[src/rtl/bsg_comm_link_credit_tx.sv]
// Transmit end of one comm-link channel: registers guts words onto the pins
// and tracks remote receive-FIFO credits, which come back as toggles on the token line.
module bsg_comm_link_credit_tx #(
  parameter int width_p                = 9,
  parameter int credits_p              = 16,
  parameter int lg_credit_decimation_p = 2
) (
  input  logic                               clk_i,
  input  logic                               reset_i,
  input  logic                               v_i,
  input  logic [width_p-1:0]                 data_i,
  output logic                               ready_o,
  output logic                               io_v_o,
  output logic [width_p-1:0]                 io_data_o,
  input  logic                               io_tkn_i,
  output logic [$clog2(credits_p+1)-1:0]     credit_o,
  output logic                               idle_o,
  output logic                               error_o
);

  localparam int credit_width_lp = $clog2(credits_p+1);
  localparam logic [credit_width_lp:0]   credits_max_lp   = (credit_width_lp+1)'(credits_p);
  localparam logic [credit_width_lp:0]   credit_return_lp = (credit_width_lp+1)'(1 << lg_credit_decimation_p);
  localparam logic [credit_width_lp-1:0] credits_init_lp  = credit_width_lp'(credits_p);

  logic [credit_width_lp-1:0] credit_r;
  logic                       tkn_r;
  logic                       error_r;
  logic                       io_v_r;
  logic [width_p-1:0]         io_data_r;

  logic                       ready_s;
  logic                       send_s;
  logic                       return_s;
  logic                       overflow_s;
  logic [credit_width_lp:0]   credit_dec_s;
  logic [credit_width_lp:0]   credit_sum_s;
  logic [credit_width_lp-1:0] credit_next_s;

  // ready comes only from the credit register, so guts never see a v_i -> ready loop
  assign ready_s  = (credit_r != {credit_width_lp{1'b0}});
  assign send_s   = v_i & ready_s;
  assign return_s = io_tkn_i ^ tkn_r;

  // Credit arithmetic one bit wider than the counter so overflow shows before saturating
  always_comb begin
    credit_dec_s = {1'b0, credit_r} - {{credit_width_lp{1'b0}}, send_s};
    if (return_s) begin
      credit_sum_s = credit_dec_s + credit_return_lp;
    end else begin
      credit_sum_s = credit_dec_s;
    end
    if (credit_sum_s > credits_max_lp) begin
      credit_next_s = credits_init_lp;
      overflow_s    = 1'b1;
    end else begin
      credit_next_s = credit_sum_s[credit_width_lp-1:0];
      overflow_s    = 1'b0;
    end
  end

  // Credit counter, token history, sticky overflow flag and channel valid
  always_ff @(posedge clk_i) begin
    if (reset_i) begin
      credit_r <= credits_init_lp;
      tkn_r    <= 1'b0;
      error_r  <= 1'b0;
      io_v_r   <= 1'b0;
    end else begin
      credit_r <= credit_next_s;
      tkn_r    <= io_tkn_i;
      error_r  <= error_r | overflow_s;
      io_v_r   <= send_s;
    end
  end

  // Channel data loads only on an accepted word and otherwise holds
  always_ff @(posedge clk_i) begin
    if (reset_i) begin
      io_data_r <= {width_p{1'b0}};
    end else if (send_s) begin
      io_data_r <= data_i;
    end else begin
      io_data_r <= io_data_r;
    end
  end

  assign ready_o   = ready_s;
  assign io_v_o    = io_v_r;
  assign io_data_o = io_data_r;
  assign credit_o  = credit_r;
  assign idle_o    = (credit_r == credits_init_lp);
  assign error_o   = error_r;

endmodule

[config.mk]
export PLATFORM = asap7
export DESIGN_NAME = bsg_comm_link_credit_tx
export DESIGN_NICKNAME = d
export VERILOG_FILES = /design/src/rtl/bsg_comm_link_credit_tx.sv
export SDC_FILE = /design/constraint.sdc
export NUM_CORES = 1
export LEC_CHECK = 0
export BUFFER_PORTS_ARGS = -buffer_cell BUFx2_ASAP7_75t_R
export CORE_ASPECT_RATIO = 0.7
export CORE_MARGIN = 2
export CORE_UTILIZATION = 46
export CORNER = BC
export DETAILED_ROUTE_END_ITERATION = 7
export PLACE_DENSITY = 0.83
export SKIP_LAST_GASP = 1
export SYNTH_ARGS = -nofsm -noshare
export SYNTH_HDL_FRONTEND = slang
export SYNTH_SLANG_ARGS = --single-unit
export TNS_END_PERCENT = 20
[constraint.sdc]
# times in ps, capacitances in fF
create_clock -name clk_i -period 185 [get_ports clk_i]
set_input_delay 0 -clock clk_i [delete_from_list [all_inputs] [get_ports clk_i]]
set_output_delay 0 -clock clk_i [all_outputs]
set_load 0.5 [all_outputs]
* Word-level counts from Yosys, hierarchy flattened
Index checks and enable logic that the tools add are counted.
** Word-level totals
- Bits in registers :: 17
- Output and inout bits :: 18
- Logic and storage cells :: 16
** Cells by class
- $add $sub $neg :: 2
- Order comparisons :: 1
- Equality and inequality tests :: 1
- Mux-type cells :: 2
- Bitwise gates (word level) :: 3
- Reduce and logical (&&, ||, !) cells :: 2
** Operators with widths (number)
- adder 6 x 3 -> 6 bit (second input constant) :: 1
- > comparator 6 x 5 -> 1 bit (second input constant) :: 1
- 2-to-1 mux 6 bit :: 1
- subtractor 5 x 1 -> 6 bit :: 1
- == test 5 bit (second input constant) :: 1
- nonzero test 5 bit :: 1
- OR reduction 2 bit :: 1
- AND 1 bit :: 1
- 2-to-1 mux 1 bit :: 1
- OR 1 bit :: 1
- XOR 1 bit :: 1

* Logic depth before layout (Yosys ltp)
Gate-level depths: netlist (run 1).
- Word-level depth :: 8
- Mapped depth :: 6
- Gate-level depth less buffers :: 5

* Worst setup path after synthesis (run 1)
OpenSTA, ideal clock, no wires.
- Kind :: register to register
- Start point :: register credit_r[0] (netlist: credit_o[0])
- End point :: register io_data_r[0] (netlist: io_data_o[0])
- Library setup time :: 15.2 ps
- Arrival :: 158.8 ps
- Data required time :: 169.8 ps
- Setup slack :: 11.0 ps
- Stages on the path, launching flop included :: 6
- Period minus slack after synthesis :: 174.0 ps
- Cells stage by stage :: DFFHQNx1 -> AND4x1 -> AO21x1 -> BUFx6f -> BUFx4f -> OA211x2
** Between the ends
- Longest elaborated chain between the ends :: 2
** Ends and longest elaborated chain
- start, declared :: line 26 : logic [credit_width_lp-1:0] credit_r;
- start signal, assigned :: line 65 : credit_r <= credits_init_lp;
- start signal, assigned :: line 70 : credit_r <= credit_next_s;
- nonzero test 5 bit :: line 41 : assign ready_s = (credit_r != {credit_width_lp{1'b0}});
- AND 1 bit :: line 42 : assign send_s = v_i & ready_s;
- end signal, assigned :: line 80 : io_data_r <= {width_p{1'b0}};
- end signal, assigned :: line 82 : io_data_r <= data_i;
- end signal, assigned :: line 84 : io_data_r <= io_data_r;
- end, declared :: line 30 : logic [width_p-1:0] io_data_r;
No other way between the ends.
A chain may end at the register's enable or synchronous reset.

* Worst setup path in the final report (run 1)
- Start point :: register credit_r[0] (netlist: credit_o[0])
- End point :: register credit_r[0] (netlist: credit_o[0])
** Between the ends
- Longest elaborated chain between the ends :: 7
** Ends and longest elaborated chain
- nonzero test 5 bit :: line 41
- AND 1 bit :: line 42
- subtractor 5 x 1 -> 6 bit * :: line 47 : credit_dec_s = {1'b0, credit_r} - {{credit_width_lp{1'b0}}, send_s};
- adder 6 x 3 -> 6 bit :: line 49 : credit_sum_s = credit_dec_s + credit_return_lp;
- 2-to-1 mux 6 bit * :: line 48 : if (return_s) begin
- > comparator 6 x 5 -> 1 bit :: line 53 : if (credit_sum_s > credits_max_lp) begin
- OR reduction 2 bit (no line)
Mark *: on every way between the ends. The rest lies on a longest branch, timed or not.

==> results_dict.tcl, run 1 <==
set metrics [dict create \
    drt-vias-per-instance 5.660 \
    use_m3_pct 9.101 \
    syn-cell-area_sq_um 12.95 \
    worst_clock_skew_ps 2.109 \
    max_freq_mhz 5837 \
    m2_usage_pct 8.474 \
    cts_tree "done" \
    syn_nets 115 \
    vias 1081 \
    drive_gt1_share_pct 59.01 \
    hold_path_class "in -> reg" \
    r2r-start "credit_o[0]$_SDFF_PP0_" \
    drt-initial-drc-count 40 \
    pre_cts_ws_ps 13.36 \
    yosys-top-cells-area "DFFHQNx1, OA211x2, NAND2x1" \
    postCtsSetupBuffers 0 \
    post_cts_resized 0 \
    switchingPower_uw 294.0 \
    grt_overflow 0 \
    slew_violations 0 \
    yosys-top-cells-count "DFFHQNx1, INVx1, NAND2x1, OA211x2, NOR2x1" \
    dp_hpwl_um 230 \
    pwr-share-seq_pct 29.9 \
    boundaryPins 31 \
    synth_cells 102 \
    die_area_sq_um 87.25 \
    maxSlewHeadroom_pct 85.33 \
    power_uw 811.2 \
    holdCritStartpoint "io_tkn_i" \
    clk_path_buf_depth 2 \
    crit_family "compound AO/OA/AOI/OAI gates" \
    fin_tns_setup_ps 0 \
    path_cells "AND4x1, AOI21x1, AO21x1, AO221x2, AOI21x1" \
    ys_warn_count 1 \
    diodes 0 \
    postRouteAntennaNets 0 \
    crit_type "reg -> reg" \
    critical_path.slowest_cell "DFFHQNx1" \
    path_clk_slew_ps 22 \
    synth_top_area_share_pct 38.29 \
    p_int_uw 517.2 \
    crit_arrival_ps 197 \
    grt_pass1_wl_um 513 \
    io_buffers 30 \
    num_rows 15 \
    synth_top_cell_by_area "DFFHQNx1" \
    grt_max_degree 20 \
    fin_crit_ps 171.3 \
    peakVddDrop_mv 8.516 \
    hold_viol_final 0 \
    async_flop_share_pct 0 \
    p_sw_share_pct 36.24 \
    die_h_um 8.438 \
    clkSinkCount 17 \
    first_pass_iters 4 \
    gr-usage-all-layers_pct 4.627 \
    tightestPinTransition_ps 46.94 \
    reg2reg_to "credit_o[0]$_SDFF_PP0_" \
    synth.distinct_cells 26 \
    timing.final.ws_setup_ps 13.69 \
    syn-mean-instance-area_sq_um 0.1269 \
    setup_viol 0 \
    htreeDepth 1 \
    drt-m2-wl_um 104 \
    pwr-share-clk_pct 9.1 \
    critical_path.max_stage_delay_ps 49 \
    finalInstanceArea_sq_um 18.01 \
    fin_crit_sh_pct 92.60 \
    use_m4_pct 1.858 \
    placed_cell_area_sq_um 15.97 \
    powerDensity_nw_per_um2 45050 \
    clockRootBuffer "BUFx2" \
    synth_seq_cells 17 \
    routed_wl_um 304 \
    cpMostUsedCell "AOI21x1" \
    cp.buffers_inverters 0 \
    outcome "completed" \
    drt-wirelength-per-cell_um 1.592 \
    m4WireLength_um 21 \
    cts_buffers 3 \
    initial_core_util_pct 51.03 \
    start_kind "flip-flop" \
    power_frac_comb_pct 61.0 \
    grt_pass1_vias 1062 \
    drv_cap 0 \
    core_sq_um 25.37 \
    whs_ps 5.685 \
    areaGrowthSynthToFinish_pct 39.08 \
    final_nets 175 \
    reg2reg_depth 5 \
    cp.required_ps 211 \
    ff2ff_setup_slack_ps 14 \
    synth-seq-area-share_pct 38.29 \
    wl_m3_um 145 \
    drc_errors 0 \
    cp_max_fo 5 \
    end_kind "flip-flop" \
    top_usage_layer "M3" \
    clk_latency_ps 33 \
    ys.flop_type "DFFHQNx1" \
    cellLeakagePower_uw 0.01137 \
    hold_end "tkn_r$_SDFF_PP0_" \
    min_path_cells 4 \
    die_x_um 10.34 \
    rsz0062_at_grt "no" \
    place_congestion 0.4962 \
]
-- flip-flops by register name (all words and copies together) (netlist names) --
register,cells
credit_o,5
error_o,1
io_data_o,9
io_v_o,1
tkn_r,1
-- repair_timing --
action                                  CTS  global route
endpoints found under the hold margin    13             0
endpoints found under the setup margin    0             0
hold buffers                             24             0
-- power groups by stage --
stage / clock, uW / combinational, uW / sequential (uW)
after floorplan: 0 / 363 / 258
after global placement: 0 / 480 / 247
after detailed placement: 0 / 483 / 248
after CTS: 74.1 / 497 / 242
after global routing: 79.0 / 520 / 245
final: 74.0 / 495 / 242
-- kinds of logic after synthesis --
logic type / share of synthesized area, %
flip-flops: 38.29
buffers and inverters: 11.04
AND/OR/NAND/NOR: 23.20
AO/OA/AOI/OAI: 21.28
XOR/XNOR: 6.194
-- worst min-delay path: cells and delay by family --
| family | cells | cell delay (ps) |
|---|---|---|
| simple gates | 1 | 14 |
| buf+inv | 3 | 39 |
-- through the flow --
stage,instances,util (%)
4_1_cts,191,70.98
6_report,191,70.98
3_3_place_gp,163,62.93
3_5_place_dp,163,62.93
2_1_floorplan,102,-
5_1_grt,191,70.98
-- worst max path at each step --
| stage | start | end | slack (ps) | depth (start not counted) |
|---|---|---|---|---|
| after floorplan | credit_o[0]$_SDFF_PP0_ | io_data_o[0]$_SDFFE_PP0P_ | 11 | 5 |
| after global placement | credit_o[0]$_SDFF_PP0_ | credit_o[3]$_SDFF_PP0_ | 15 | 5 |
| after detailed placement | credit_o[0]$_SDFF_PP0_ | credit_o[0]$_SDFF_PP0_ | 13 | 5 |
| after CTS | credit_o[0]$_SDFF_PP0_ | credit_o[0]$_SDFF_PP0_ | 14 | 5 |
| after global routing | credit_o[0]$_SDFF_PP0_ | credit_o[0]$_SDFF_PP0_ | 8 | 5 |
| final | credit_o[0]$_SDFF_PP0_ | credit_o[0]$_SDFF_PP0_ | 14 | 5 |
-- routing by layer --
layer,vias up,share of wire [%]
M7,-,0
M2,542,34
M4,28,6.9
M1,450,-
M6,0,0
M3,61,48
M5,0,11
-- layout by cell type (no fill, tap or decap), types with 2 or more instances in the layout --
cell type	instances
OA21x2	4
BUFx2	58
DFFHQNx1	17
INVx1	17
AND2x2	4
OR2x2	3
OA211x2	10
XNOR2x2	4
AOI21x1	2
OAI21x1	2
AO21x1	5
BUFx3	5
NAND2x1	10
OR2x4	2
AND3x1	2
NOR2x1	6
-- layout make-up --
cell class	count	area, sq um
multi-input cells	62	6.561
fillers	121	7.363
flip-flops and latches	17	4.957
repair buffers	60	4.520
well taps	30	0.8748
inverters	18	0.8019
clock buffers	4	0.2916
No activity file was read; power rests on OpenSTA's default activity.
==> run 2: changes to the inputs <==
--- a/config.mk
+++ b/config.mk
@@ -5,6 +5,7 @@
 export SDC_FILE = /design/constraint.sdc
 export NUM_CORES = 1
 export LEC_CHECK = 0
+export ABC_AREA = 1
 export BUFFER_PORTS_ARGS = -buffer_cell BUFx2_ASAP7_75t_R
 export CORE_ASPECT_RATIO = 0.7
 export CORE_MARGIN = 2
==> run 2 against run 1 <==
The run now ends with negative setup slack unresolved; clock power increased by 43%; first-iteration DRC count decreased by 57%; utilization decreased by 0.20 points; total power increased by 19%; worst setup slack got worse by 19 ps; sequential share of layout area decreased by 2.5 points; largest cell class unchanged; largest power group unchanged.
==> results_dict.tcl, run 2 <==
set metrics [dict create \
    hold_path_class "in -> reg" \
    postRouteAntennaNets 0 \
    synth_cells 108 \
    rsz0062_at_grt "yes" \
    drv_cap 0 \
    start_kind "flip-flop" \
    fin_crit_sh_pct 103.1 \
    tightestPinTransition_ps 55.80 \
    synth-seq-area-share_pct 35.98 \
    yosys-top-cells-area "DFFHQNx1, OA21x2, INVx1" \
    yosys-top-cells-count "INVx1, OA21x2, DFFHQNx1, NAND2x1, AOI21x1" \
    largest_reg_flops 9 \
    io_buffers 30 \
    clk_path_buf_depth 2 \
    slew_violations 0 \
    setup_viol 4 \
    boundaryPins 31 \
    crit_arrival_ps 214 \
    synth_top_area_share_pct 35.98 \
    cts_tree "done" \
    cp.required_ps 208 \
    dp_hpwl_um 242.6 \
    post_cts_resized 0 \
    peakVddDrop_mv 10.21 \
    htreeDepth 1 \
    cp_max_fo 3 \
    gr-usage-all-layers_pct 4.108 \
    fin_tns_setup_ps -14.00 \
    initial_core_util_pct 49.22 \
    drc_errors 0 \
    drt-wirelength-per-cell_um 1.481 \
    cts_buffers 3 \
    drive_gt1_share_pct 58.62 \
    grt_overflow 0 \
    yosysMostFrequentCell "INVx1" \
    final_nets 188 \
    syn_nets 121 \
    diodes 0 \
    synth_top_cell_by_area "DFFHQNx1" \
    layout_commonest_cell "BUFx2" \
    synth.distinct_cells 21 \
    max_freq_mhz 5242 \
    whs_ps 1.005 \
    synth_seq_cells 17 \
    clk_latency_ps 33 \
    hold_viol_final 0 \
    drt-vias-per-instance 5.451 \
    async_flop_share_pct 0 \
    first_pass_iters 4 \
    maxSlewHeadroom_pct 82.56 \
    grt_max_degree 12 \
    mostFrequentLayoutCells "BUFx2, INVx1, OA21x2, DFFHQNx1, BUFx3" \
    end_kind "flip-flop" \
    timing.final.ws_setup_ps -5.774 \
    clockRootBuffer "BUFx2" \
    place_congestion 0.5206 \
    power_uw 964.7 \
    path_clk_slew_ps 26 \
    violations "negative setup slack" \
    areaGrowthSynthToFinish_pct 43.81 \
    clkSinkCount 17 \
    fill_cells 154 \
    syn-mean-instance-area_sq_um 0.1276 \
    die_area_sq_um 90.43 \
    ys_warn_count 1 \
    cellLeakagePower_uw 0.01230 \
    core_sq_um 27.99 \
    fin_crit_ps 190.8 \
    routed_wl_um 305 \
    num_rows 16 \
    grt_pass1_wl_um 483 \
    powerDensity_nw_per_um2 48690 \
    die_x_um 10.54 \
    syn-cell-area_sq_um 13.78 \
    ys.flop_type "DFFHQNx1" \
    grt_pass1_vias 1073 \
    outcome "finished with violations" \
    worst_clock_skew_ps 2.836 \
    die_h_um 8.579 \
    crit_type "reg -> reg" \
    drt-initial-drc-count 17 \
    vias 1123 \
]
-- run 2: changes by cell type after synthesis, sizes merged, moves of 2 or more --
cell,change
XNOR2,-3
AOI21,+5
INV,+4
OR2,-5
OAI21,+4
NOR3,+3
OA211,-10
AND3,-2
NOR2,-2
AO21,-4
OA21,+14
XOR2,+5
-- run 2: path summary, 6_finish.rpt --
| check | cells past startpoint | endpoint | startpoint | slack, ps |
|---|---|---|---|---|
| worst max-delay path | 8 | error_o$_SDFF_PP0_ | credit_o[0]$_SDFF_PP0_ | -6 |
| worst min-delay path | 4 | io_data_o[2]$_SDFFE_PP0P_ | data_i[2] | 1 |
| worst max register to register | 8 | error_o$_SDFF_PP0_ | credit_o[0]$_SDFF_PP0_ | -6 |
| worst min register to register | 1 | error_o$_SDFF_PP0_ | error_o$_SDFF_PP0_ | 37 |
-- run 2: through the flow --
step / util [%] / setup WS [ps] / area [sq um] / std cells
finish: 70.78 / -5.774 / 19.81 / 206
global route: 70.78 / -10.66 / 19.81 / 206
CTS: 70.16 / -5.286 / 19.64 / 204
detailed placement: 62.55 / -4.779 / 17.51 / 177
global placement: 62.55 / -2.131 / 17.51 / 177
floorplan: - / -11.79 / 13.78 / 108
-- run 2: kinds of logic (layout without fill, tap and decap cells) --
| kind of cell | after synthesis | in the layout | share of synthesized area (%) |
|---|---|---|---|
| xor gates and xnor gates | 7 | 7 | 8.254 |
| AOI/OAI and AO/OA | 34 | 34 | 27.94 |
| and+or+nand+nor | 22 | 22 | 16.51 |
| buffers and inverters | 28 | 94 | 11.32 |
| DFF | 17 | 17 | 35.98 |
-- run 2: power breakdown --
part	internal [uW]	switching, uW
logic	313	316
clock network	58.4	47.6
registers	210	19.9
-- run 2: area by class of cell --
| cell class | instances | area (sq um) | share of cell area [%] |
|---|---|---|---|
| Inverter | 22 | 0.9769 | 4.930 |
| Clock buffer | 4 | 0.4520 | 2.281 |
| Tap cell | 32 | 0.9331 | 4.709 |
| Sequential cell | 17 | 4.957 | 25.02 |
| Multi-Input combinational cell | 63 | 7.261 | 36.64 |
| Timing Repair Buffer | 68 | 5.234 | 26.42 |
-- run 2: timing repair --
item,CTS,global route
pin swaps,3,0
setup buffers,0,2
hold buffers,23,0
hold endpoints to repair,16,0
endpoints found under the setup margin,4,4
-- run 2: metal layers --
layer	track usage, %	vias up	wire [um]
M1	-	466	-
M2	8.388	580	117
M3	7.918	58	144
M4	1.965	19	29
M5	1.754	0	14
M6	0	0	0
M7	0	-	0
-- run 2: worst max-delay path, stage by stage, from the launching register on --
cell and delay, ps:
DFFHQNx1 43, NAND2x1 20, AOI211x1 19, BUFx3 22
XOR2x2 27, XOR2x2 22, NAND2x1 9, AOI21x1 8
AOI21x1 9
==> run 3: changes to the inputs <==
--- a/config.mk
+++ b/config.mk
@@ -8,11 +8,12 @@
 export ABC_AREA = 1
 export BUFFER_PORTS_ARGS = -buffer_cell BUFx2_ASAP7_75t_R
 export CORE_ASPECT_RATIO = 0.7
-export CORE_MARGIN = 2
+export CORE_MARGIN = 2.5
 export CORE_UTILIZATION = 46
 export CORNER = BC
 export DETAILED_ROUTE_END_ITERATION = 7
-export PLACE_DENSITY = 0.83
+export HOLD_SLACK_MARGIN = 6.0
+export PLACE_DENSITY = 0.81
 export SKIP_LAST_GASP = 1
 export SYNTH_ARGS = -nofsm -noshare
 export SYNTH_HDL_FRONTEND = slang
==> run 3 against run 2 <==
The run now ends clean; utilization rose by 5.1 points; via count rose by 6.6%; global-route usage is 0.11 points higher; maximum frequency grew 3.4%; design area grew 7.2%; worst setup slack gained 6.3 ps; cell count grew 9.7%; count of clock-buffer cells in the layout unchanged; combinational power rose by 16%; flip-flop and latch count did not move.
==> results_dict.tcl, run 3 (synthesis gave the netlist of run 2 again) <==
set metrics [dict create \
    outcome "completed" \
    final_nets 208 \
    cts_tree "done" \
    fin_crit_ps 184.5 \
    crit_type "reg -> reg" \
    rsz0062_at_grt "yes" \
    p_int_uw 625.2 \
    drive_gt1_share_pct 62.89 \
    drt-m2-wl_um 117 \
    htreeDepth 1 \
    boundaryPins 31 \
    place_congestion 0.4943 \
    clkSinkCount 17 \
    crit_arrival_ps 209 \
    clk_latency_ps 32 \
    grt_max_degree 12 \
    vias 1197 \
    end_kind "flip-flop" \
    first_pass_iters 3 \
    fin_crit_sh_pct 99.72 \
    path_clk_slew_ps 21 \
    peakVddDrop_mv 10.49 \
    slew_violations 0 \
    hold_path_class "in -> reg" \
    max_freq_mhz 5421 \
    pwr-share-seq_pct 22.5 \
    drt-vias-per-instance 5.296 \
    grt_overflow 0 \
    diodes 0 \
    core_sq_um 27.99 \
    maxSlewHeadroom_pct 81.64 \
    start_kind "flip-flop" \
    layout_commonest_cell "BUFx2" \
    initial_core_util_pct 49.22 \
    m4WireLength_um 40 \
    placed_cell_area_sq_um 17.60 \
    io_buffers 30 \
    drt-wirelength-per-cell_um 1.633 \
    pwr-share-clk_pct 7.0 \
    wl_m3_um 189 \
    powerDensity_nw_per_um2 48540 \
    areaGrowthSynthToFinish_pct 54.18 \
    routed_wl_um 369 \
    grt_pass1_wl_um 585 \
    cts_buffers 3 \
    largest_reg_flops 9 \
    switchingPower_uw 405.8 \
    tightestPinTransition_ps 58.75 \
    drc_errors 0 \
    clk_path_buf_depth 2 \
    p_sw_share_pct 39.36 \
    drv_cap 0 \
    worst_clock_skew_ps 2.016 \
    die_h_um 9.579 \
    finalInstanceArea_sq_um 21.24 \
    mostFrequentLayoutCells "BUFx2, BUFx3, INVx1, OA21x2, DFFHQNx1" \
    cp.required_ps 209 \
    power_uw 1031 \
    num_rows 16 \
    final_util_pct 75.89 \
    die_area_sq_um 110.6 \
    postRouteAntennaNets 0 \
    gr-usage-all-layers_pct 4.217 \
    dp_hpwl_um 261.4 \
    clockRootBuffer "BUFx2" \
    drt-initial-drc-count 12 \
    die_x_um 11.54 \
    power_frac_comb_pct 70.5 \
    hold_viol_final 0 \
    cp_max_fo 3 \
    grt_pass1_vias 1228 \
    setup_viol 0 \
    cellLeakagePower_uw 0.01332 \
]
[run 3: changes by cell type in the layout (fill, tap and decap cells not counted), sizes merged]
cell / change
BUF: +20
[run 3: final timing paths]
check,from,end,slack (ps),cells past startpoint
max reg2reg,credit_o[2]$_SDFF_PP0_,credit_o[2]$_SDFF_PP0_,0.5,9
max,credit_o[2]$_SDFF_PP0_,credit_o[2]$_SDFF_PP0_,0.5,9
min reg2reg,error_o$_SDFF_PP0_,error_o$_SDFF_PP0_,37,1
min,v_i,io_v_o$_SDFF_PP0_,12,5
[run 3: through the flow]
stage | std cells | hold slack (ps) | setup WS (ps) | setup TNS (ps)
global route | 226 | 12.81 | -6.948 | -25.05
detailed placement | 178 | 15.95 | -6.429 | -24.35
CTS | 221 | 12.12 | 0.8461 | 0
global placement | 178 | 15.92 | -2.255 | -2.428
floorplan | 108 | 2.153 | -11.79 | -43.73
finish | 226 | 11.93 | 0.5152 | 0
[run 3: per-layer routing]
layer	global-route usage, %	share of wire (%)	vias to the layer above
M7	0	0	-
M6	0	0	0
M5	1.686	5.7	0
M4	2.211	11	20
M3	9.504	51	63
M2	7.050	32	608
M1	-	-	506
[run 3: what timing repair did]
item / CTS / global route
setup buffers: 5 / 5
pin swaps: 5 / 8
hold endpoints to repair: 16 / 0
gates resized for setup: 0 / 0
hold buffers: 34 / 0
setup endpoints to repair: 4 / 4
[run 3: layout make-up]
type,count,area (sq um)
Sequential cell,17,4.957
Fill cell,128,6.751
Inverter,22,0.9769
Multi-Input combinational cell,63,7.261
Tap cell,32,0.9331
Timing Repair Buffer,88,6.823
Clock buffer,4,0.2916
[run 3: power by group through the flow]
stage               clock network, uW  registers [uW]  logic, uW
floorplan                           0             243        442
global placement                    0             237        615
detailed placement                  0             238        623
CTS                              72.7             232        679
global route                     77.3             234        762
finish                           72.1             232        727
[run 3: worst max-delay path: stages (launching register included)]
cell and delay [ps]:
DFFHQNx1 43, BUFx3 18, NAND2x1 11, NOR2x1 12, AOI21x1 13, XOR2x2 29, NAND2x1 10, AOI21x1 11
OAI21x1 16, NOR3x1 11
